This run uses the ASAP7 PDK with modified .lib files. The gates' delay, capacitance and power values were changed, so the results differ from those of the original ASAP7. The other PDK files (.lef, .gds, wire RC) are unchanged.

==> config.mk <==
export PLATFORM = asap7
export DESIGN_NAME = frame_uart_sender
export DESIGN_NICKNAME = d
export VERILOG_FILES = /design/src/rtl/frame_uart_sender.sv
export SDC_FILE = /design/constraint.sdc
export NUM_CORES = 1
export LEC_CHECK = 0
export ABC_AREA = 1
export ABC_CLOCK_PERIOD_IN_PS = 533
export BC_NLDM_LIB_FILES = /design/modified/asap7sc7p5t_AO_RVT_FF_nldm_211120.lib /design/modified/asap7sc7p5t_INVBUF_RVT_FF_nldm_220122.lib /design/modified/asap7sc7p5t_OA_RVT_FF_nldm_211120.lib /design/modified/asap7sc7p5t_SIMPLE_RVT_FF_nldm_211120.lib /design/modified/asap7sc7p5t_SEQ_RVT_FF_nldm_220123.lib
export BUFFER_PORTS_ARGS = -buffer_cell BUFx4_ASAP7_75t_R
export CAP_MARGIN = 30
export CORE_UTILIZATION = 38
export CORNER = BC
export CTS_BUF_LIST = BUFx8_ASAP7_75t_R
export CTS_CLUSTER_SIZE = 12
export DETAILED_ROUTE_END_ITERATION = 7
export SLEW_MARGIN = 0
export SYNTH_ARGS = -nofsm -noshare
export SYNTH_HDL_FRONTEND = slang
export SYNTH_SLANG_ARGS = --single-unit
==> constraint.sdc <==
# times in ps, capacitances in fF
create_clock -name clk -period 533 [get_ports clk]
set_input_delay 53.3 -clock clk [delete_from_list [all_inputs] [get_ports clk]]
set_output_delay 53.3 -clock clk [all_outputs]
set_load 3 [all_outputs]
==> src/rtl/frame_uart_sender.sv <==
// frame_uart_sender: streams a WIDTH x HEIGHT pixel frame, preceded by a sync/size header, to a byte UART.
// Define FRAME_CHECKSUM_EN to append a 16-bit sum of all pixel bytes as a two-byte trailer.
module frame_uart_sender #(
   parameter int         WIDTH     = 640,
   parameter int         HEIGHT    = 480,
   parameter int         CHANNELS  = 3,
   parameter int         CH_BITS   = 8,
   parameter logic [7:0] SYNC_BYTE = 8'hA5
) (
   input  logic                         clk,
   input  logic                         rst_n,
   input  logic                         start,
   input  logic                         abort,
   input  logic [CHANNELS*CH_BITS-1:0]  pix_data,
   input  logic                         pix_valid,
   output logic                         pix_ready,
   output logic [7:0]                   tx_data,
   output logic                         tx_start,
   input  logic                         tx_busy,
   output logic                         busy,
   output logic                         done,
   output logic [15:0]                  x_pos,
   output logic [15:0]                  y_pos
);
   localparam int         PW      = CHANNELS * CH_BITS;
   localparam logic [2:0] IDLE    = 3'd0;
   localparam logic [2:0] HDR     = 3'd1;
   localparam logic [2:0] FETCH   = 3'd2;
   localparam logic [2:0] SEND    = 3'd3;
   localparam logic [2:0] WAIT_HI = 3'd4;
   localparam logic [2:0] WAIT_LO = 3'd5;
   localparam logic [2:0] DONE    = 3'd7;
   localparam logic [1:0] PH_HDR  = 2'd0;
   localparam logic [1:0] PH_PIX  = 2'd1;
   localparam logic [15:0] W16    = 16'(WIDTH);
   localparam logic [15:0] H16    = 16'(HEIGHT);
`ifdef FRAME_CHECKSUM_EN
   localparam logic [2:0] TRAILER = 3'd6;
   localparam logic [1:0] PH_TRL  = 2'd2;
   logic [15:0] sum_q, sum_d;
`endif

   logic [2:0]         state_q, state_d, idx_q, idx_d;
   logic [1:0]         phase_q, phase_d;
   logic [15:0]        x_q, x_d, y_q, y_d;
   logic [PW-1:0]      pix_q, pix_d;
   logic [CH_BITS-1:0] ch;
   logic [7:0]         hdr_byte, pix_byte, byte_out;
   logic               last_ch, last_col, last_pix;

   // The byte on the wire is derived from phase/index, so it is stable from SEND through WAIT_LO.
   assign hdr_byte = idx_q == 3'd0 ? SYNC_BYTE :
                     idx_q == 3'd1 ? W16[15:8] :
                     idx_q == 3'd2 ? W16[7:0]  :
                     idx_q == 3'd3 ? H16[15:8] : H16[7:0];
   assign ch       = pix_q[idx_q*CH_BITS +: CH_BITS];
   assign pix_byte = 8'(ch) << (8 - CH_BITS);
`ifdef FRAME_CHECKSUM_EN
   assign byte_out = phase_q == PH_PIX ? pix_byte :
                     phase_q == PH_TRL ? (idx_q == 3'd0 ? sum_q[15:8] : sum_q[7:0]) : hdr_byte;
`else
   assign byte_out = phase_q == PH_PIX ? pix_byte : hdr_byte;
`endif

   assign last_ch   = idx_q == 3'(CHANNELS - 1);
   assign last_col  = x_q == W16 - 16'd1;
   assign last_pix  = last_col && y_q == H16 - 16'd1;
   assign busy      = state_q != IDLE && state_q != DONE;
   assign done      = state_q == DONE;
   assign pix_ready = state_q == FETCH && !abort;
   assign tx_start  = state_q == SEND && !abort;
   assign tx_data   = (state_q == SEND || state_q == WAIT_HI || state_q == WAIT_LO) ? byte_out : 8'd0;
   assign x_pos     = x_q;
   assign y_pos     = y_q;

   always_comb begin
      state_d = state_q;
      idx_d   = idx_q;
      phase_d = phase_q;
      x_d     = x_q;
      y_d     = y_q;
      pix_d   = pix_q;
`ifdef FRAME_CHECKSUM_EN
      sum_d   = sum_q;
`endif
      if (busy && abort) begin
         state_d = IDLE;
         idx_d   = 3'd0;
         phase_d = PH_HDR;
         x_d     = 16'd0;
         y_d     = 16'd0;
`ifdef FRAME_CHECKSUM_EN
         sum_d   = 16'd0;
`endif
      end else begin
         case (state_q)
            IDLE: if (start && !abort && !tx_busy) begin
               state_d = HDR;
               idx_d   = 3'd0;
               phase_d = PH_HDR;
               x_d     = 16'd0;
               y_d     = 16'd0;
`ifdef FRAME_CHECKSUM_EN
               sum_d   = 16'd0;
`endif
            end
            HDR: state_d = SEND;
            FETCH: if (pix_valid) begin
               pix_d   = pix_data;
               idx_d   = 3'd0;
               phase_d = PH_PIX;
               state_d = SEND;
            end
            SEND: begin
               state_d = WAIT_HI;
`ifdef FRAME_CHECKSUM_EN
               sum_d   = phase_q == PH_PIX ? sum_q + {8'd0, pix_byte} : sum_q;
`endif
            end
            WAIT_HI: if (tx_busy) state_d = WAIT_LO;
            WAIT_LO: if (!tx_busy) begin
               if (phase_q == PH_HDR) begin
                  state_d = idx_q == 3'd4 ? FETCH : HDR;
                  idx_d   = idx_q == 3'd4 ? 3'd0 : idx_q + 3'd1;
               end else if (phase_q == PH_PIX) begin
                  if (!last_ch) begin
                     idx_d   = idx_q + 3'd1;
                     state_d = SEND;
                  end else begin
                     x_d = last_col ? 16'd0 : x_q + 16'd1;
                     y_d = last_pix ? 16'd0 : last_col ? y_q + 16'd1 : y_q;
`ifdef FRAME_CHECKSUM_EN
                     idx_d   = 3'd0;
                     phase_d = last_pix ? PH_TRL : phase_q;
                     state_d = last_pix ? TRAILER : FETCH;
`else
                     state_d = last_pix ? DONE : FETCH;
`endif
                  end
               end else begin
`ifdef FRAME_CHECKSUM_EN
                  state_d = idx_q == 3'd1 ? DONE : TRAILER;
                  idx_d   = idx_q + 3'd1;
`else
                  state_d = DONE;
`endif
               end
            end
`ifdef FRAME_CHECKSUM_EN
            TRAILER: state_d = SEND;
`endif
            DONE: if (!start) state_d = IDLE;
            default: state_d = IDLE;
         endcase
      end
   end

   always_ff @(posedge clk) begin
      if (!rst_n) begin
         state_q <= IDLE;
         idx_q   <= 3'd0;
         phase_q <= PH_HDR;
         x_q     <= 16'd0;
         y_q     <= 16'd0;
         pix_q   <= '0;
`ifdef FRAME_CHECKSUM_EN
         sum_q   <= 16'd0;
`endif
      end else begin
         state_q <= state_d;
         idx_q   <= idx_d;
         phase_q <= phase_d;
         x_q     <= x_d;
         y_q     <= y_d;
         pix_q   <= pix_d;
`ifdef FRAME_CHECKSUM_EN
         sum_q   <= sum_d;
`endif
      end
   end
endmodule
==> asap7_excerpts/config.mk <==
# Excerpt of asap7/config.mk
# The design's config.mk overrides what is set with ?=.
export DONT_USE_CELLS          = *x1p*_ASAP7* *xp*_ASAP7*
export DONT_USE_CELLS          += SDF* ICG*
export MIN_ROUTING_LAYER       ?= M2
export MIN_CLK_ROUTING_LAYER   ?= M4
export MAX_ROUTING_LAYER       ?= M7
==> asap7_excerpts/tech.lef <==
# Excerpt of asap7/lef/asap7_tech_1x_201209.lef
LAYER M1
  TYPE ROUTING ;
  DIRECTION VERTICAL ;
  PITCH 0.036 ;
  WIDTH 0.018 ;
END M1
LAYER M2
  TYPE ROUTING ;
  DIRECTION HORIZONTAL ;
  WIDTH 0.018 ;
  PITCH 0.045 0.036 ;
END M2
LAYER M3
  TYPE ROUTING ;
  DIRECTION VERTICAL ;
  PITCH 0.036 ;
  WIDTH 0.018 ;
END M3
LAYER M4
  TYPE ROUTING ;
  DIRECTION HORIZONTAL ;
  PITCH 0.048 ;
  WIDTH 0.024 ;
END M4
LAYER M5
  TYPE ROUTING ;
  DIRECTION VERTICAL ;
  PITCH 0.048 ;
  WIDTH 0.024 ;
END M5
LAYER M6
  TYPE ROUTING ;
  DIRECTION HORIZONTAL ;
  PITCH 0.064 ;
  WIDTH 0.032 ;
END M6
LAYER M7
  TYPE ROUTING ;
  DIRECTION VERTICAL ;
  PITCH 0.064 ;
  WIDTH 0.032 ;
  TYPE ROUTING ;
  DIRECTION VERTICAL ;
END M7
# Excerpt of asap7/lef/asap7sc7p5t_28_R_1x_220121a.lef
SITE asap7sc7p5t
  CLASS CORE ;
  SIZE 0.054 BY 0.270 ;
END asap7sc7p5t
==> asap7_excerpts/setRC.tcl <==
# Excerpt of asap7/setRC.tcl
# Resistance in kohm and capacitance in fF, per um of wire. Final timing uses extracted values instead.
set_layer_rc -layer M2 -resistance 4.62311E-02 -capacitance 1.84542E-01
set_layer_rc -layer M3 -resistance 3.63251E-02 -capacitance 1.53955E-01
set_layer_rc -layer M4 -resistance 2.03083E-02 -capacitance 1.89434E-01
set_layer_rc -layer M5 -resistance 1.93005E-02 -capacitance 1.71593E-01
set_layer_rc -layer M6 -resistance 1.18619E-02 -capacitance 1.76146E-01
set_layer_rc -layer M7 -resistance 1.25311E-02 -capacitance 1.47030E-01
set_wire_rc -signal -resistance 3.23151E-02 -capacitance 1.73323E-01
set_wire_rc -clock -resistance 5.13971E-02 -capacitance 1.44549E-01
==> asap7_excerpts/modified/cells.lib <==
/* Modified .lib (not the original ASAP7 values) */
/* An excerpt, not the whole library; the values are the modified ones that the flow read. Cells:
   for some kinds of gate, the type with the most total area after synthesis (run 1). Some cells of
   the worst setup path after synthesis (run 1) are included. Delay tables are given for some arcs
   of that path, cut to the rows and columns near its slews and loads. Where several tables fit an
   arc's edges, the slowest sets its delay; tables that set no delay on this path are left out. The
   other tables are samples, cut to their first index points. All files have the units and
   conditions of the first. Everything else is left out. */
/* /design/modified/asap7sc7p5t_AO_RVT_FF_nldm_211120.lib (modified) */
library (asap7sc7p5t_AO_RVT_FF_nldm_211120) {
  delay_model : table_lookup;
  capacitive_load_unit (1,ff);
  leakage_power_unit : "1pW";
  time_unit : "1ps";
  voltage_unit : "1V";
  input_threshold_pct_fall : 50;
  input_threshold_pct_rise : 50;
  nom_voltage : 0.77;
  output_threshold_pct_fall : 50;
  output_threshold_pct_rise : 50;
  slew_lower_threshold_pct_fall : 10;
  slew_lower_threshold_pct_rise : 10;
  slew_upper_threshold_pct_fall : 90;
  slew_upper_threshold_pct_rise : 90;
  lu_table_template (delay_template_7x7_x1) {
    variable_1 : input_net_transition;
    variable_2 : total_output_net_capacitance;
  }
  cell (AO21x1_ASAP7_75t_R) {
    area : 0.08748;
    pin (Y) {
      direction : output;
      function : "(A1 * A2) + (B)";
      timing () {
        related_pin : "A2";
        timing_sense : positive_unate;
        timing_type : combinational;
        cell_fall (delay_template_7x7_x1) {
          index_1 ("40, 80");
          index_2 ("0.72, 1.44");
          values ( \
            "22.4405, 24.8313", \
            "28.0973, 30.5992" \
          );
        }
      }
    }
    pin (A1) {
      direction : input;
      capacitance : 0.651008;
    }
    pin (A2) {
      direction : input;
      capacitance : 0.665882;
    }
    pin (B) {
      direction : input;
      capacitance : 0.666186;
    }
  }
  cell (AOI21x1_ASAP7_75t_R) {
    area : 0.11664;
    leakage_power () {
      value : 134.116;
    }
    pin (Y) {
      direction : output;
      function : "(!A1 * !B) + (!A2 * !B)";
    }
    pin (A1) {
      direction : input;
      capacitance : 1.30178;
    }
    pin (A2) {
      direction : input;
      capacitance : 1.14426;
    }
    pin (B) {
      direction : input;
      capacitance : 1.3037;
    }
  }
}
/* /design/modified/asap7sc7p5t_INVBUF_RVT_FF_nldm_220122.lib (modified) */
library (asap7sc7p5t_INVBUF_RVT_FF_nldm_211120) {
  lu_table_template (delay_template_7x7_x1) {
    variable_1 : input_net_transition;
    variable_2 : total_output_net_capacitance;
  }
  cell (BUFx2_ASAP7_75t_R) {
    area : 0.0729;
    leakage_power () {
      value : 119.161;
    }
    pin (Y) {
      direction : output;
      function : "A";
    }
    pin (A) {
      direction : input;
      capacitance : 0.542419;
    }
  }
  cell (BUFx3_ASAP7_75t_R) {
    area : 0.08748;
    pin (Y) {
      direction : output;
      function : "A";
      timing () {
        related_pin : "A";
        timing_sense : positive_unate;
        timing_type : combinational;
        cell_fall (delay_template_7x7_x1) {
          index_1 ("5, 10, 20");
          index_2 ("2.88, 5.76, 11.52");
          values ( \
            "12.545, 15.0169, 19.3828", \
            "14.0147, 16.4805, 20.8481", \
            "16.818, 19.2884, 23.6676" \
          );
        }
      }
    }
    pin (A) {
      direction : input;
      capacitance : 0.651902;
    }
  }
  cell (INVx1_ASAP7_75t_R) {
    area : 0.04374;
    leakage_power () {
      value : 50.8813;
    }
    pin (Y) {
      direction : output;
      function : "!A";
    }
    pin (A) {
      direction : input;
      capacitance : 0.868319;
    }
  }
  cell (INVx3_ASAP7_75t_R) {
    area : 0.0729;
    pin (Y) {
      direction : output;
      function : "!A";
      timing () {
        related_pin : "A";
        timing_sense : negative_unate;
        timing_type : combinational;
        cell_fall (delay_template_7x7_x1) {
          index_1 ("40, 80");
          index_2 ("2.88, 5.76, 11.52");
          values ( \
            "11.8293, 16.9436, 24.7561", \
            "14.7928, 21.6408, 32.0879" \
          );
        }
      }
    }
    pin (A) {
      direction : input;
      capacitance : 2.4885;
    }
  }
}
/* /design/modified/asap7sc7p5t_OA_RVT_FF_nldm_211120.lib (modified) */
library (asap7sc7p5t_OA_RVT_FF_nldm_211120) {
  lu_table_template (delay_template_7x7_x1) {
    variable_1 : input_net_transition;
    variable_2 : total_output_net_capacitance;
  }
  cell (OA211x2_ASAP7_75t_R) {
    area : 0.11664;
    leakage_power () {
      value : 179.088;
    }
    pin (Y) {
      direction : output;
      function : "(A1 * B * C) + (A2 * B * C)";
    }
    pin (A1) {
      direction : input;
      capacitance : 0.519519;
    }
    pin (A2) {
      direction : input;
      capacitance : 0.547602;
    }
    pin (B) {
      direction : input;
      capacitance : 0.419536;
    }
    pin (C) {
      direction : input;
      capacitance : 0.429371;
    }
  }
  cell (OAI21x1_ASAP7_75t_R) {
    area : 0.11664;
    pin (Y) {
      direction : output;
      function : "(!A1 * !A2) + (!B)";
      timing () {
        related_pin : "B";
        timing_sense : negative_unate;
        timing_type : combinational;
        when : "(!A1 * A2)";
        cell_fall (delay_template_7x7_x1) {
          index_1 ("5, 10, 20, 40");
          index_2 ("1.44, 2.88");
          values ( \
            "8.26585, 11.3268", \
            "9.74194, 12.7896", \
            "12.2085, 15.8427", \
            "15.3986, 20.1314" \
          );
        }
      }
    }
    pin (A1) {
      direction : input;
      capacitance : 1.18964;
    }
    pin (A2) {
      direction : input;
      capacitance : 1.03576;
    }
    pin (B) {
      direction : input;
      capacitance : 1.32373;
    }
  }
}
/* /design/modified/asap7sc7p5t_SIMPLE_RVT_FF_nldm_211120.lib (modified) */
library (asap7sc7p5t_SIMPLE_RVT_FF_nldm_250407) {
  lu_table_template (delay_template_7x7) {
    variable_1 : input_net_transition;
    variable_2 : total_output_net_capacitance;
  }
  power_lut_template (power_template_7x7) {
    variable_1 : input_transition_time;
    variable_2 : total_output_net_capacitance;
  }
  cell (AND3x1_ASAP7_75t_R) {
    area : 0.08748;
    cell_leakage_power : 56.0996;
    leakage_power () {
      value : 56.0996;
    }
    pin (Y) {
      direction : output;
      function : "(A * B * C)";
      timing () {
        related_pin : "A";
        timing_sense : positive_unate;
        timing_type : combinational;
        cell_rise (delay_template_7x7) {
          index_1 ("5, 10");
          index_2 ("0.72, 1.44, 2.88");
          values ( \
            "17.3172, 20.1316, 24.9375", \
            "18.6977, 21.4965, 26.295" \
          );
        }
      }
    }
    pin (A) {
      direction : input;
      capacitance : 0.927717;
    }
    pin (B) {
      direction : input;
      capacitance : 0.869675;
    }
    pin (C) {
      direction : input;
      capacitance : 0.916492;
    }
  }
  cell (NAND2x1_ASAP7_75t_R) {
    area : 0.08748;
    cell_leakage_power : 123.409;
    leakage_power () {
      value : 123.409;
    }
    pin (Y) {
      direction : output;
      function : "(!A) + (!B)";
      internal_power () {
        related_pin : "B";
        rise_power (power_template_7x7) {
          index_1 ("5, 10");
          index_2 ("0.72, 1.44, 2.88");
          values ( \
            "0.160575, 0.17556, 0.189272", \
            "0.146454, 0.159455, 0.174578" \
          );
        }
      }
    }
    pin (A) {
      direction : input;
      capacitance : 1.10056;
    }
    pin (B) {
      direction : input;
      capacitance : 1.10216;
    }
  }
  cell (NAND2x2_ASAP7_75t_R) {
    area : 0.1458;
    pin (Y) {
      direction : output;
      function : "(!A) + (!B)";
      timing () {
        related_pin : "B";
        timing_sense : negative_unate;
        timing_type : combinational;
        cell_rise (delay_template_7x7) {
          index_1 ("20, 40");
          index_2 ("11.52, 23.04");
          values ( \
            "29.2668, 47.1131", \
            "37.2412, 55.174" \
          );
        }
      }
    }
    pin (A) {
      direction : input;
      capacitance : 2.14107;
    }
    pin (B) {
      direction : input;
      capacitance : 2.2662;
    }
  }
  cell (NOR2x1_ASAP7_75t_R) {
    area : 0.08748;
    cell_leakage_power : 82.1125;
    leakage_power () {
      value : 82.1125;
    }
    pin (Y) {
      direction : output;
      function : "(!A * !B)";
      timing () {
        related_pin : "B";
        timing_sense : negative_unate;
        timing_type : combinational;
        cell_rise (delay_template_7x7) {
          index_1 ("5, 10, 20");
          index_2 ("0.72, 1.44");
          values ( \
            "7.28711, 9.68116", \
            "8.96791, 11.5047", \
            "11.1249, 14.521" \
          );
        }
      }
      internal_power () {
        related_pin : "B";
        rise_power (power_template_7x7) {
          index_1 ("5, 10");
          index_2 ("0.72, 1.44, 2.88");
          values ( \
            "0.460394, 0.471034, 0.479591", \
            "0.448564, 0.457388, 0.469016" \
          );
        }
      }
    }
    pin (A) {
      direction : input;
      capacitance : 1.42717;
    }
    pin (B) {
      direction : input;
      capacitance : 1.44649;
    }
  }
  cell (OR2x2_ASAP7_75t_R) {
    area : 0.08748;
    cell_leakage_power : 191.17;
    leakage_power () {
      value : 191.17;
    }
    pin (Y) {
      direction : output;
      function : "(A) + (B)";
      timing () {
        related_pin : "A";
        timing_sense : positive_unate;
        timing_type : combinational;
        cell_rise (delay_template_7x7) {
          index_1 ("5, 10");
          index_2 ("1.44, 2.88, 5.76");
          values ( \
            "15.8549, 18.4693, 23.0781", \
            "17.5873, 20.1949, 24.8123" \
          );
        }
      }
    }
    pin (A) {
      direction : input;
      capacitance : 0.551154;
    }
    pin (B) {
      direction : input;
      capacitance : 0.54916;
    }
  }
  cell (XOR2x2_ASAP7_75t_R) {
    area : 0.16038;
    cell_leakage_power : 176.646;
    leakage_power () {
      value : 176.646;
    }
    pin (Y) {
      direction : output;
      function : "(A * !B) + (!A * B)";
      timing () {
        related_pin : "A";
        timing_sense : non_unate;
        timing_type : combinational;
        cell_rise (delay_template_7x7) {
          index_1 ("5, 10");
          index_2 ("1.44, 2.88, 5.76");
          values ( \
            "18.0726, 20.0952, 23.5384", \
            "19.2206, 21.2465, 24.6889" \
          );
        }
      }
    }
    pin (A) {
      direction : input;
      capacitance : 1.16512;
    }
    pin (B) {
      direction : input;
      capacitance : 1.26564;
    }
  }
}
/* /design/modified/asap7sc7p5t_SEQ_RVT_FF_nldm_220123.lib (modified) */
library (asap7sc7p5t_SEQ_RVT_FF_nldm_220123) {
  lu_table_template (delay_template_7x7) {
    variable_1 : input_net_transition;
    variable_2 : total_output_net_capacitance;
  }
  power_lut_template (passive_power_template_7x1) {
    variable_1 : input_transition_time;
  }
  cell (DFFHQNx1_ASAP7_75t_R) {
    area : 0.2916;
    leakage_power () {
      value : 268.242;
    }
    pin (QN) {
      direction : output;
      function : "IQN";
      timing () {
        related_pin : "CLK";
        timing_sense : non_unate;
        timing_type : rising_edge;
        cell_rise (delay_template_7x7) {
          index_1 ("5, 10");
          index_2 ("5.76, 11.52");
          values ( \
            "61.9794, 81.1294", \
            "63.8512, 83.0168" \
          );
        }
      }
    }
    pin (CLK) {
      direction : input;
      capacitance : 0.600311;
      internal_power () {
        when : "(!D * !QN)";
        fall_power (passive_power_template_7x1) {
          index_1 ("5, 10");
          values ( \
            "0.569352, 0.564756" \
          );
        }
      }
    }
    pin (D) {
      direction : input;
      capacitance : 0.714552;
    }
    ff (IQN,IQNN) {
      clocked_on : "CLK";
      next_state : "!D";
    }
  }
}
# results with the modified .lib
# --- The excerpt's cells in the synthesized netlist (run 1) ---
synth_cell_usage:
  columns: ["cell", "count", "area_um2"]
  rows:
  - ["DFFHQNx1", 63, 18.371]
  - ["NAND2x1", 57, 4.986]
  - ["NOR2x1", 37, 3.237]
  - ["INVx1", 72, 3.149]
  - ["AND3x1", 34, 2.974]
  - ["AOI21x1", 25, 2.916]
  - ["OA211x2", 24, 2.799]
  - ["AO21x1", 30, 2.624]
  - ["OAI21x1", 20, 2.333]
  - ["BUFx2", 22, 1.604]
  - ["XOR2x2", 8, 1.283]
  - ["BUFx3", 8, 0.700]
  - ["OR2x2", 7, 0.612]
  - ["NAND2x2", 4, 0.583]
  - ["INVx3", 2, 0.146]
  - ["types not in the excerpt (18)", 92, 10.833]
  - ["total", 505, 59.151]

# --- Worst setup path after synthesis (run 1), arc by arc ---
# No wires, ideal clock.
synth_path_start:
  path_type: "flip-flop to flip-flop"
  launch_clock_arrival_ps: 0.0
synth_path_arcs:
  columns: ["cell", "arc", "edge_in_out", "input_transition_ps", "fanout", "load_cap_fF", "cell_delay_ps"]
  rows:
  - ["DFFHQNx1", "CLK->QN", "rise->rise", 0.0, 5, 6.33, 62.0]
  - ["INVx3", "A->Y", "rise->fall", 54.3, 3, 4.89, 16.9]
  - ["NAND2x2", "B->Y", "fall->rise", 21.7, 8, 11.81, 30.4]
  - ["NOR2x2", "A->Y", "rise->fall", 47.6, 4, 3.53, 23.2]
  - ["AOI21x1", "A2->Y", "fall->rise", 26.3, 5, 5.04, 25.1]
  - ["NOR2x2", "A->Y", "rise->fall", 38.7, 9, 9.61, 32.8]
  - ["AO21x1", "A2->Y", "fall->fall", 41.2, 1, 0.65, 22.4]
  - ["BUFx3", "A->Y", "fall->fall", 8.5, 6, 8.16, 17.9]
  - ["INVx3", "A->Y", "fall->rise", 15.1, 6, 6.12, 13.5]
  - ["OAI21x1", "B->Y", "rise->fall", 17.9, 1, 1.44, 11.7]
  - ["NOR2x1", "B->Y", "fall->rise", 16.3, 1, 0.71, 10.3]
synth_capture:
  t_arrival_ps: 266.1
  t_required_ps: 515.6
  setup_slack_ps: 249.5

# results with the modified .lib
==> results of run 1 <==
## cell usage after synthesis
cell / count
INVx2: 4
OA211x2: 24
NOR2x1: 37
AND2x4: 1
AO22x1: 2
INVx1: 72
NAND3x1: 12
AND3x1: 34
OR2x2: 7
AND3x4: 1
BUFx2: 22
NOR2x2: 2
INVx3: 2
BUFx3: 8
XOR2x2: 8
AO21x1: 30
BUFx6f: 1
NAND2x2: 4
DFFHQNx1: 63
OR3x1: 1
AND4x1: 9
AO31x2: 1
AO32x1: 2
INVx5: 1
OA21x2: 11
NAND2x1: 57
OR4x1: 6
AND2x2: 25
AOI21x1: 25
OAI21x1: 20
AOI221x1: 1
AOI211x1: 6
AO221x1: 6
## through the flow
step                area, sq um    util
finish                    69.14  0.4582
global route              69.14  0.4582
CTS                       69.14  0.4582
detailed placement        66.95  0.4437
global placement          66.95  0.4437
floorplan                 59.15       -
## cell type report
class / count / area share
multi-input combinational: 332 / 0.5019
timing repair buffer: 75 / 0.1103
inverter: 79 / 0.05251
clock inverter: 4 / 0.003796
clock buffer: 11 / 0.02784
tap: 90 / 0.03796
sequential: 63 / 0.2657
## sequential cells by signal, indices dropped and copies added, names as in the netlist
register / count
pix_q: 24
x_pos: 16
y_pos: 16
idx_q: 3
state_q: 3
phase_q: 1
## logic make-up (layout without fill, tap and decap cells)
| kind of cell | after synthesis | after routing |
|---|---|---|
| AO/OA/AOI/OAI | 128 | 128 |
| flip-flops | 63 | 63 |
| buffers and inverters | 110 | 169 |
| AND/OR/NAND/NOR | 196 | 196 |
| XOR/XNOR | 8 | 8 |
## placed cells by master (no fill, tap or decap), types with 2 or more instances in the layout
master / synthesis / layout
BUFx3: 8 / 2
AO22x1: 2 / 2
AO21x1: 30 / 30
NOR2x2: 2 / 2
NAND2x2: 4 / 4
NOR2x1: 37 / 37
AO221x1: 6 / 6
OA211x2: 24 / 24
AND2x2: 25 / 25
NAND2x1: 57 / 57
BUFx4: 0 / 73
AOI211x1: 6 / 6
DFFHQNx1: 63 / 63
OR4x1: 6 / 6
INVx3: 2 / 3
AO32x1: 2 / 2
AND3x1: 34 / 34
AND4x1: 9 / 9
XOR2x2: 8 / 8
OR2x2: 7 / 7
BUFx8: 0 / 11
AOI21x1: 25 / 25
INVx2: 4 / 5
NAND3x1: 12 / 12
INVx1: 72 / 73
OAI21x1: 20 / 20
OA21x2: 11 / 11
## power by group through the flow
stage	Combinational (mW)	Clock, mW	Sequential (mW)
4_1_cts	0.266	0.163	0.172
6_report	0.264	0.162	0.172
3_3_place_gp	0.264	0	0.176
5_1_grt	0.278	0.170	0.173
2_1_floorplan	0.243	0	0.168
3_5_place_dp	0.265	0	0.177
## worst max-delay path: cells and delay by family, from the launching register on
| kind | cells | cell delay (ps) |
|---|---|---|
| buf+inv | 2 | 62 |
| compound gates | 2 | 48 |
| simple gates | 4 | 186 |
| flops | 1 | 67 |
## worst min path at each step
stage	startpoint	cells past startpoint	endpoint	slack (ps)
after floorplan	y_pos[3]$_SDFFE_PP0P_	1	y_pos[3]$_SDFFE_PP0P_	54
after global placement	y_pos[3]$_SDFFE_PP0P_	1	y_pos[3]$_SDFFE_PP0P_	57
after detailed placement	y_pos[3]$_SDFFE_PP0P_	1	y_pos[3]$_SDFFE_PP0P_	58
after CTS	pix_data[22]	2	pix_q[22]$_SDFFE_PN0P_	38
after global routing	pix_data[17]	2	pix_q[17]$_SDFFE_PN0P_	37
final	pix_data[16]	2	pix_q[16]$_SDFFE_PN0P_	39
## layer usage
| metal | up-vias | GRT usage | wire length (microns) |
|---|---|---|---|
| M4 | 49 | 0.03225 | 101 |
| M2 | 2333 | 0.1565 | 489 |
| M3 | 196 | 0.1503 | 623 |
| M6 | 0 | 0 | 0 |
| M1 | 1774 | - | - |
| M5 | 0 | 0.02417 | 37 |
| M7 | - | 0 | 0 |
==> impl_metrics.prom, run 1 <==
# TYPE chip_impl_metric gauge
chip_impl_info{name="run_status",value="finished clean"} 1
chip_impl_metric{name="post_synth_xor_area_fraction",unit=""} 0.02169
chip_impl_metric{name="syn_area_per_cell",unit="sq um"} 0.1171
chip_impl_info{name="cp_cell_sequence",value="INVx1 -> AND3x1 -> AOI21x1 -> NOR2x2 -> NAND2x2 -> INVx5 -> NAND3x1 -> AOI21x1"} 1
chip_impl_metric{name="fp.coreArea",unit="sq um"} 150.9
chip_impl_info{name="critPathCaptureType",value="register"} 1
chip_impl_metric{name="synthesis.yosys.warnings",unit=""} 1
chip_impl_metric{name="globalRouteOverflowTotal",unit=""} 0
chip_impl_info{name="rsz0062_at_grt",value="no"} 1
chip_impl_metric{name="die_width",unit="microns"} 14.48
chip_impl_metric{name="setup_viol",unit=""} 0
chip_impl_metric{name="dpl.cell_count",unit=""} 639
chip_impl_info{name="worst_r2r_src",value="state_q[2]$_SDFFE_PP0P_"} 1
chip_impl_info{name="launch_point_of_the_worst_path",value="state_q[2]$_SDFFE_PP0P_"} 1
chip_impl_metric{name="first_global_vias",unit=""} 4232
chip_impl_metric{name="dieArea",unit="sq um"} 209.6
chip_impl_metric{name="switching_power",unit="uW"} 292.4
chip_impl_info{name="crit_path_frequent_cell",value="AOI21x1"} 1
chip_impl_metric{name="final-max-slew-violation-count",unit=""} 0
chip_impl_metric{name="path_max_fanout",unit=""} 27
chip_impl_metric{name="antenna_violating_nets_post_route",unit=""} 0
chip_impl_metric{name="share_comb_of_total_power",unit=""} 0.442
chip_impl_metric{name="clock_network_fraction_of_design_power",unit=""} 0.270
chip_impl_info{name="root_buffer",value="BUFx8"} 1
chip_impl_metric{name="synth_compound_gate_area_share",unit=""} 0.2477
chip_impl_info{name="yosysTopAreaCell",value="DFFHQNx1"} 1
chip_impl_info{name="worst_setup_path_endpoint",value="y_pos[7]$_SDFFE_PP0P_"} 1
chip_impl_metric{name="ff_latch_area",unit="sq um"} 18.37
chip_impl_metric{name="ctsHoldBuffers",unit=""} 0
chip_impl_metric{name="internal_power",unit="uW"} 305.9
chip_impl_metric{name="std_cell_rows",unit=""} 45
chip_impl_metric{name="final_layout_size_suffix_gt1_frac",unit=""} 0.3191
chip_impl_metric{name="die_y",unit="microns"} 14.48
chip_impl_metric{name="postSynthCellCount",unit=""} 505
chip_impl_metric{name="timing.final.ws_setup",unit="ps"} 143.1
chip_impl_metric{name="synth_sequential_area_ratio",unit=""} 0.3106
chip_impl_metric{name="synth_top_area_share",unit=""} 0.3106
chip_impl_metric{name="postSynthNetCount",unit=""} 535
chip_impl_metric{name="power_per_cell_area",unit="nW/um^2"} 8654
chip_impl_metric{name="post_synth_fa_ha_maj_area_fraction",unit=""} 0
chip_impl_info{name="slowest_cp_cell",value="DFFHQNx1"} 1
chip_impl_metric{name="tightestPinTransition",unit="ps"} 131.9
chip_impl_metric{name="share_seq_of_total_power",unit=""} 0.288
chip_impl_metric{name="antenna_cells",unit=""} 0
chip_impl_metric{name="drt-wirelength-per-cell",unit="microns"} 1.914
chip_impl_metric{name="max-cap-violations",unit=""} 0
chip_impl_metric{name="number_of_nets_in_the_finished_design",unit=""} 590
chip_impl_metric{name="final_hold_vios",unit=""} 0
chip_impl_metric{name="swShare",unit=""} 0.4887
chip_impl_metric{name="place_hpwl",unit="microns"} 983.9
chip_impl_metric{name="layout_worst_path_cycle_share",unit=""} 0.7315
chip_impl_metric{name="io_pins",unit=""} 74
chip_impl_metric{name="r2r_setup_slack",unit="ps"} 143
chip_impl_metric{name="num_cts_buffers",unit=""} 9
chip_impl_metric{name="globalplace.congestion",unit=""} 0.5822
chip_impl_metric{name="grt_max_degree",unit=""} 29
chip_impl_info{name="min-delay-path-class",value="input port to register"} 1
chip_impl_metric{name="relative_max_transition_margin",unit=""} 0.5879
chip_impl_metric{name="fin_cells",unit=""} 654
chip_impl_info{name="crit_type",value="register to register"} 1
chip_impl_metric{name="post_synth_instance_area",unit="sq um"} 59.15
chip_impl_metric{name="viasPerCell",unit=""} 6.654
chip_impl_metric{name="finalClockSkew",unit="ps"} 2.740
chip_impl_info{name="r2r_end",value="y_pos[7]$_SDFFE_PP0P_"} 1
chip_impl_metric{name="peakVddDrop",unit="mV"} 2.268
chip_impl_metric{name="report.power.total",unit="uW"} 598.3
chip_impl_info{name="synthTopCellsByArea",value="DFFHQNx1, NAND2x1, NOR2x1"} 1
chip_impl_metric{name="drt-total-wl",unit="mm"} 1.252
chip_impl_metric{name="worst-endpoint-arrival",unit="ps"} 411
chip_impl_metric{name="synth.ff_latch_count",unit=""} 63
chip_impl_metric{name="area_growth",unit="%"} 16.88
chip_impl_metric{name="tns",unit="ps"} 0
chip_impl_metric{name="initial_utilization",unit=""} 0.3920
chip_impl_metric{name="detailedRoute.firstIterationViolations",unit=""} 86
chip_impl_metric{name="max-clock-path-buffers",unit=""} 2
chip_impl_metric{name="detailroute.via_count",unit=""} 4352
chip_impl_metric{name="count_of_input_and_output_buffers",unit=""} 73
chip_impl_metric{name="rr_worst_depth",unit=""} 8
chip_impl_metric{name="gr-usage-all-layers",unit=""} 0.07458
chip_impl_metric{name="cts_post_setup_buffers_inserted",unit=""} 0
chip_impl_metric{name="leakage",unit="nW"} 67.22
chip_impl_metric{name="post_cts_resize_count",unit=""} 0
chip_impl_info{name="setup.worst_path.start_class",value="register"} 1
chip_impl_metric{name="clock_sinks",unit=""} 63
chip_impl_metric{name="htreeDepth",unit=""} 3
chip_impl_metric{name="simple_gate_share_of_the_synthesized_area",unit=""} 0.3172
chip_impl_metric{name="worstPathRequired",unit="ps"} 554
chip_impl_metric{name="grt_pass1_wl",unit="mm"} 2.009
chip_impl_info{name="clock_tree_from_tritoncts",value="done"} 1
chip_impl_metric{name="place_ws",unit="ps"} 142.7
chip_impl_metric{name="drcViolationCount",unit=""} 0
chip_impl_metric{name="insertion_delay",unit="ps"} 37
chip_impl_metric{name="firstDrtPassIters",unit=""} 4
chip_impl_metric{name="finalHoldWorstSlack",unit="ps"} 38.73
chip_impl_metric{name="multi_input_area",unit="sq um"} 34.70
chip_impl_info{name="synth_comb_area_leader",value="simple AND/OR/NAND/NOR gates"} 1
chip_impl_metric{name="timing.fmax",unit="GHz"} 2.565
chip_impl_metric{name="synth_cell_types",unit=""} 33
chip_impl_metric{name="cts.reportedPaths.clkPinSlew",unit="ps"} 12
chip_impl_metric{name="fillCellCount",unit=""} 802
chip_impl_metric{name="final_period_minus_worst_setup_slack",unit="ps"} 389.9
chip_impl_metric{name="cp_max_stage_delay",unit="ps"} 67
Note: power is estimated with default switching activity, not from simulation.
==> run 2: changes to the inputs <==
--- a/config.mk
+++ b/config.mk
@@ -6,7 +6,7 @@
 export NUM_CORES = 1
 export LEC_CHECK = 0
 export ABC_AREA = 1
-export ABC_CLOCK_PERIOD_IN_PS = 533
+export ABC_CLOCK_PERIOD_IN_PS = 330
 export BC_NLDM_LIB_FILES = /design/modified/asap7sc7p5t_AO_RVT_FF_nldm_211120.lib /design/modified/asap7sc7p5t_INVBUF_RVT_FF_nldm_220122.lib /design/modified/asap7sc7p5t_OA_RVT_FF_nldm_211120.lib /design/modified/asap7sc7p5t_SIMPLE_RVT_FF_nldm_211120.lib /design/modified/asap7sc7p5t_SEQ_RVT_FF_nldm_220123.lib
 export BUFFER_PORTS_ARGS = -buffer_cell BUFx4_ASAP7_75t_R
 export CAP_MARGIN = 30
==> constraint.sdc (replaced) <==
# times in ps, capacitances in fF
create_clock -name clk -period 330 [get_ports clk]
set_input_delay 33 -clock clk [delete_from_list [all_inputs] [get_ports clk]]
set_output_delay 33 -clock clk [all_outputs]
set_load 3 [all_outputs]
# results with the modified .lib
==> run 2 against run 1 <==
Setup slack got worse by 130 ps. First-iteration DRC count rose by 1.2%. Count of clock-buffer cells in the layout did not move. Sequential power rose by 59%. Critical path depth fell by 1. Critical path type is now register to output port.
==> impl_metrics.prom, run 2 (synthesis results as in run 1) <==
# TYPE chip_impl_metric gauge
chip_impl_metric{name="placed_cell_area",unit="sq um"} 67.83
chip_impl_metric{name="fillCellCount",unit=""} 816
chip_impl_metric{name="initial_utilization",unit=""} 0.3920
chip_impl_metric{name="post_cts_resize_count",unit=""} 0
chip_impl_metric{name="tightestPinTransition",unit="ps"} 107.9
chip_impl_metric{name="peakVddDrop",unit="mV"} 3.496
chip_impl_metric{name="path_max_fanout",unit=""} 8
chip_impl_metric{name="leakage",unit="nW"} 68.97
chip_impl_info{name="run_status",value="finished clean"} 1
chip_impl_metric{name="critPathBufInv",unit=""} 4
chip_impl_metric{name="r2r_setup_slack",unit="ps"} 30
chip_impl_metric{name="fp.coreArea",unit="sq um"} 150.9
chip_impl_metric{name="antenna_cells",unit=""} 0
chip_impl_info{name="layout_common_cells",value="INVx1, BUFx4, DFFHQNx1, NAND2x1, NOR2x1"} 1
chip_impl_metric{name="relative_max_transition_margin",unit=""} 0.6628
chip_impl_info{name="worst_setup_path_endpoint",value="tx_data[2]"} 1
chip_impl_info{name="largest-register",value="pix_q"} 1
chip_impl_metric{name="insertion_delay",unit="ps"} 37
chip_impl_metric{name="rr_worst_depth",unit=""} 9
chip_impl_info{name="crit_type",value="register to output port"} 1
chip_impl_metric{name="viasPerCell",unit=""} 6.628
chip_impl_info{name="global_route.peak_usage_layer",value="M2"} 1
chip_impl_metric{name="final_hold_vios",unit=""} 0
chip_impl_metric{name="worst-endpoint-arrival",unit="ps"} 284
chip_impl_metric{name="final_layout_size_suffix_gt1_frac",unit=""} 0.3310
chip_impl_metric{name="clock_sinks",unit=""} 63
chip_impl_metric{name="max-cap-violations",unit=""} 0
chip_impl_metric{name="firstDrtPassIters",unit=""} 3
chip_impl_metric{name="detailedRoute.firstIterationViolations",unit=""} 87
chip_impl_metric{name="die_width",unit="microns"} 14.48
chip_impl_metric{name="first_global_vias",unit=""} 4186
chip_impl_info{name="setup.worst_path.start_class",value="register"} 1
chip_impl_info{name="root_buffer",value="BUFx8"} 1
chip_impl_metric{name="setup_viol",unit=""} 0
chip_impl_metric{name="place_hpwl",unit="microns"} 982.8
chip_impl_metric{name="dieArea",unit="sq um"} 209.6
chip_impl_metric{name="route.layer.m2.wl",unit="microns"} 513
chip_impl_metric{name="drcViolationCount",unit=""} 0
chip_impl_metric{name="cts_post_setup_buffers_inserted",unit=""} 0
chip_impl_info{name="critPathCaptureType",value="output port"} 1
chip_impl_metric{name="multi_input_area",unit="sq um"} 34.70
chip_impl_info{name="hold_path_startpoint",value="pix_data[18]"} 1
chip_impl_metric{name="drt-total-wl",unit="mm"} 1.255
chip_impl_metric{name="final_period_minus_worst_setup_slack",unit="ps"} 316.8
chip_impl_metric{name="grt_pass1_wl",unit="mm"} 2.022
chip_impl_metric{name="num_cts_buffers",unit=""} 9
chip_impl_metric{name="ff_latch_area",unit="sq um"} 18.37
chip_impl_metric{name="layout_worst_path_cycle_share",unit=""} 0.9600
chip_impl_metric{name="cts.reportedPaths.clkPinSlew",unit="ps"} 11
chip_impl_metric{name="gr-usage-all-layers",unit=""} 0.07535
chip_impl_info{name="cp_cell_sequence",value="INVx1 -> AND3x1 -> BUFx3 -> NOR2x1 -> INVx1 -> AND3x1 -> BUFx4"} 1
chip_impl_metric{name="count_of_input_and_output_buffers",unit=""} 73
chip_impl_metric{name="largest_register_ffs",unit=""} 24
chip_impl_metric{name="antenna_violating_nets_post_route",unit=""} 0
chip_impl_metric{name="globalplace.congestion",unit=""} 0.5682
chip_impl_metric{name="io_pins",unit=""} 74
chip_impl_info{name="slowest_cp_cell",value="DFFHQNx1"} 1
chip_impl_metric{name="tns",unit="ps"} 0
chip_impl_info{name="r2r_end",value="x_pos[0]$_SDFFE_PP0P_"} 1
chip_impl_metric{name="finalClockSkew",unit="ps"} 2.387
chip_impl_metric{name="wl_m3",unit="microns"} 605
chip_impl_metric{name="detailroute.via_count",unit=""} 4401
chip_impl_metric{name="htreeDepth",unit=""} 3
chip_impl_metric{name="cp_num_cells",unit=""} 7
chip_impl_metric{name="globalRouteOverflowTotal",unit=""} 0
chip_impl_metric{name="cp_max_stage_delay",unit="ps"} 67
chip_impl_metric{name="power_per_cell_area",unit="nW/um^2"} 13970
chip_impl_metric{name="timing.fmax",unit="GHz"} 3.156
chip_impl_metric{name="grt_util_m3",unit=""} 0.1463
chip_impl_info{name="clock_tree_from_tritoncts",value="done"} 1
chip_impl_info{name="critical-path-top-delay-family",value="buffers and inverters"} 1
chip_impl_metric{name="worstPathRequired",unit="ps"} 297
chip_impl_metric{name="fraction_of_m4_tracks_used_by_global_routing",unit=""} 0.02886
chip_impl_metric{name="ctsHoldBuffers",unit=""} 0
chip_impl_info{name="worst_r2r_src",value="idx_q[1]$_SDFFE_PP0P_"} 1
chip_impl_metric{name="max-clock-path-buffers",unit=""} 2
chip_impl_metric{name="area_growth",unit="%"} 18.34
chip_impl_metric{name="total_length_of_routed_m4_wires",unit="microns"} 100
chip_impl_metric{name="fin_area",unit="sq um"} 70.00
chip_impl_metric{name="number_of_nets_in_the_finished_design",unit=""} 600
chip_impl_metric{name="std_cell_rows",unit=""} 45
chip_impl_info{name="rsz0062_at_grt",value="no"} 1
chip_impl_metric{name="drt-wirelength-per-cell",unit="microns"} 1.890
chip_impl_metric{name="final-max-slew-violation-count",unit=""} 0
chip_impl_metric{name="grt_max_degree",unit=""} 49
chip_impl_metric{name="groute.layer.m2.usage",unit=""} 0.1667
chip_impl_metric{name="die_y",unit="microns"} 14.48
chip_impl_info{name="min-delay-path-class",value="input port to register"} 1
chip_impl_info{name="launch_point_of_the_worst_path",value="state_q[2]$_SDFFE_PP0P_"} 1
[run 2: cell types whose count changed in the layout (fill, tap and decap cells not counted)]
cell / change
INVx3: -1
BUFx3: +10
INVx2: +1
[run 2: cell type report]
cell class / instances / share of cell area
timing repair buffer: 85 / 0.1214
sequential: 63 / 0.2624
inverter: 79 / 0.05186
multi-input combinational: 332 / 0.4957
tap: 90 / 0.03749
clock inverter: 4 / 0.003541
clock buffer: 11 / 0.02749
[run 2: per-stage QoR]
| stage | power (mW) | hold WS, ps | setup slack (ps) | utilization | instances |
|---|---|---|---|---|---|
| floorplan | 0.6632 | 41.22 | 46.47 | - | 505 |
| detailed placement | 0.7263 | 56.56 | 30.80 | 0.4495 | 649 |
| global placement | 0.7234 | 57.32 | 36.71 | 0.4495 | 649 |
| CTS | 0.9838 | 17.47 | 13.91 | 0.4639 | 664 |
| finish | 0.9778 | 18.57 | 13.19 | 0.4639 | 664 |
| global route | 1.016 | 15.66 | 2.812 | 0.4639 | 664 |
[run 2: how the worst min path moves through the flow]
stage / to / slack [ps] / depth (start not counted)
floorplan: phase_q[0]$_SDFFE_PP0P_ / 41 / 2
global placement: y_pos[3]$_SDFFE_PP0P_ / 57 / 1
detailed placement: y_pos[3]$_SDFFE_PP0P_ / 57 / 1
CTS: pix_q[15]$_SDFFE_PN0P_ / 17 / 2
global route: pix_q[1]$_SDFFE_PN0P_ / 16 / 2
finish: pix_q[18]$_SDFFE_PN0P_ / 19 / 2
[run 2: report_power, final]
group / leakage [nW] / internal [mW] / switching, mW
clock network: 2.52 / 0.137 / 0.122
logic: 48.0 / 0.115 / 0.331
registers: 18.5 / 0.251 / 0.0227
[run 2: routing by layer]
| metal | vias to the layer above | part of all wire |
|---|---|---|
| M1 | 1794 | - |
| M2 | 2373 | 0.41 |
| M3 | 188 | 0.48 |
| M4 | 46 | 0.080 |
| M5 | 0 | 0.029 |
| M6 | 0 | 0 |
| M7 | - | 0 |
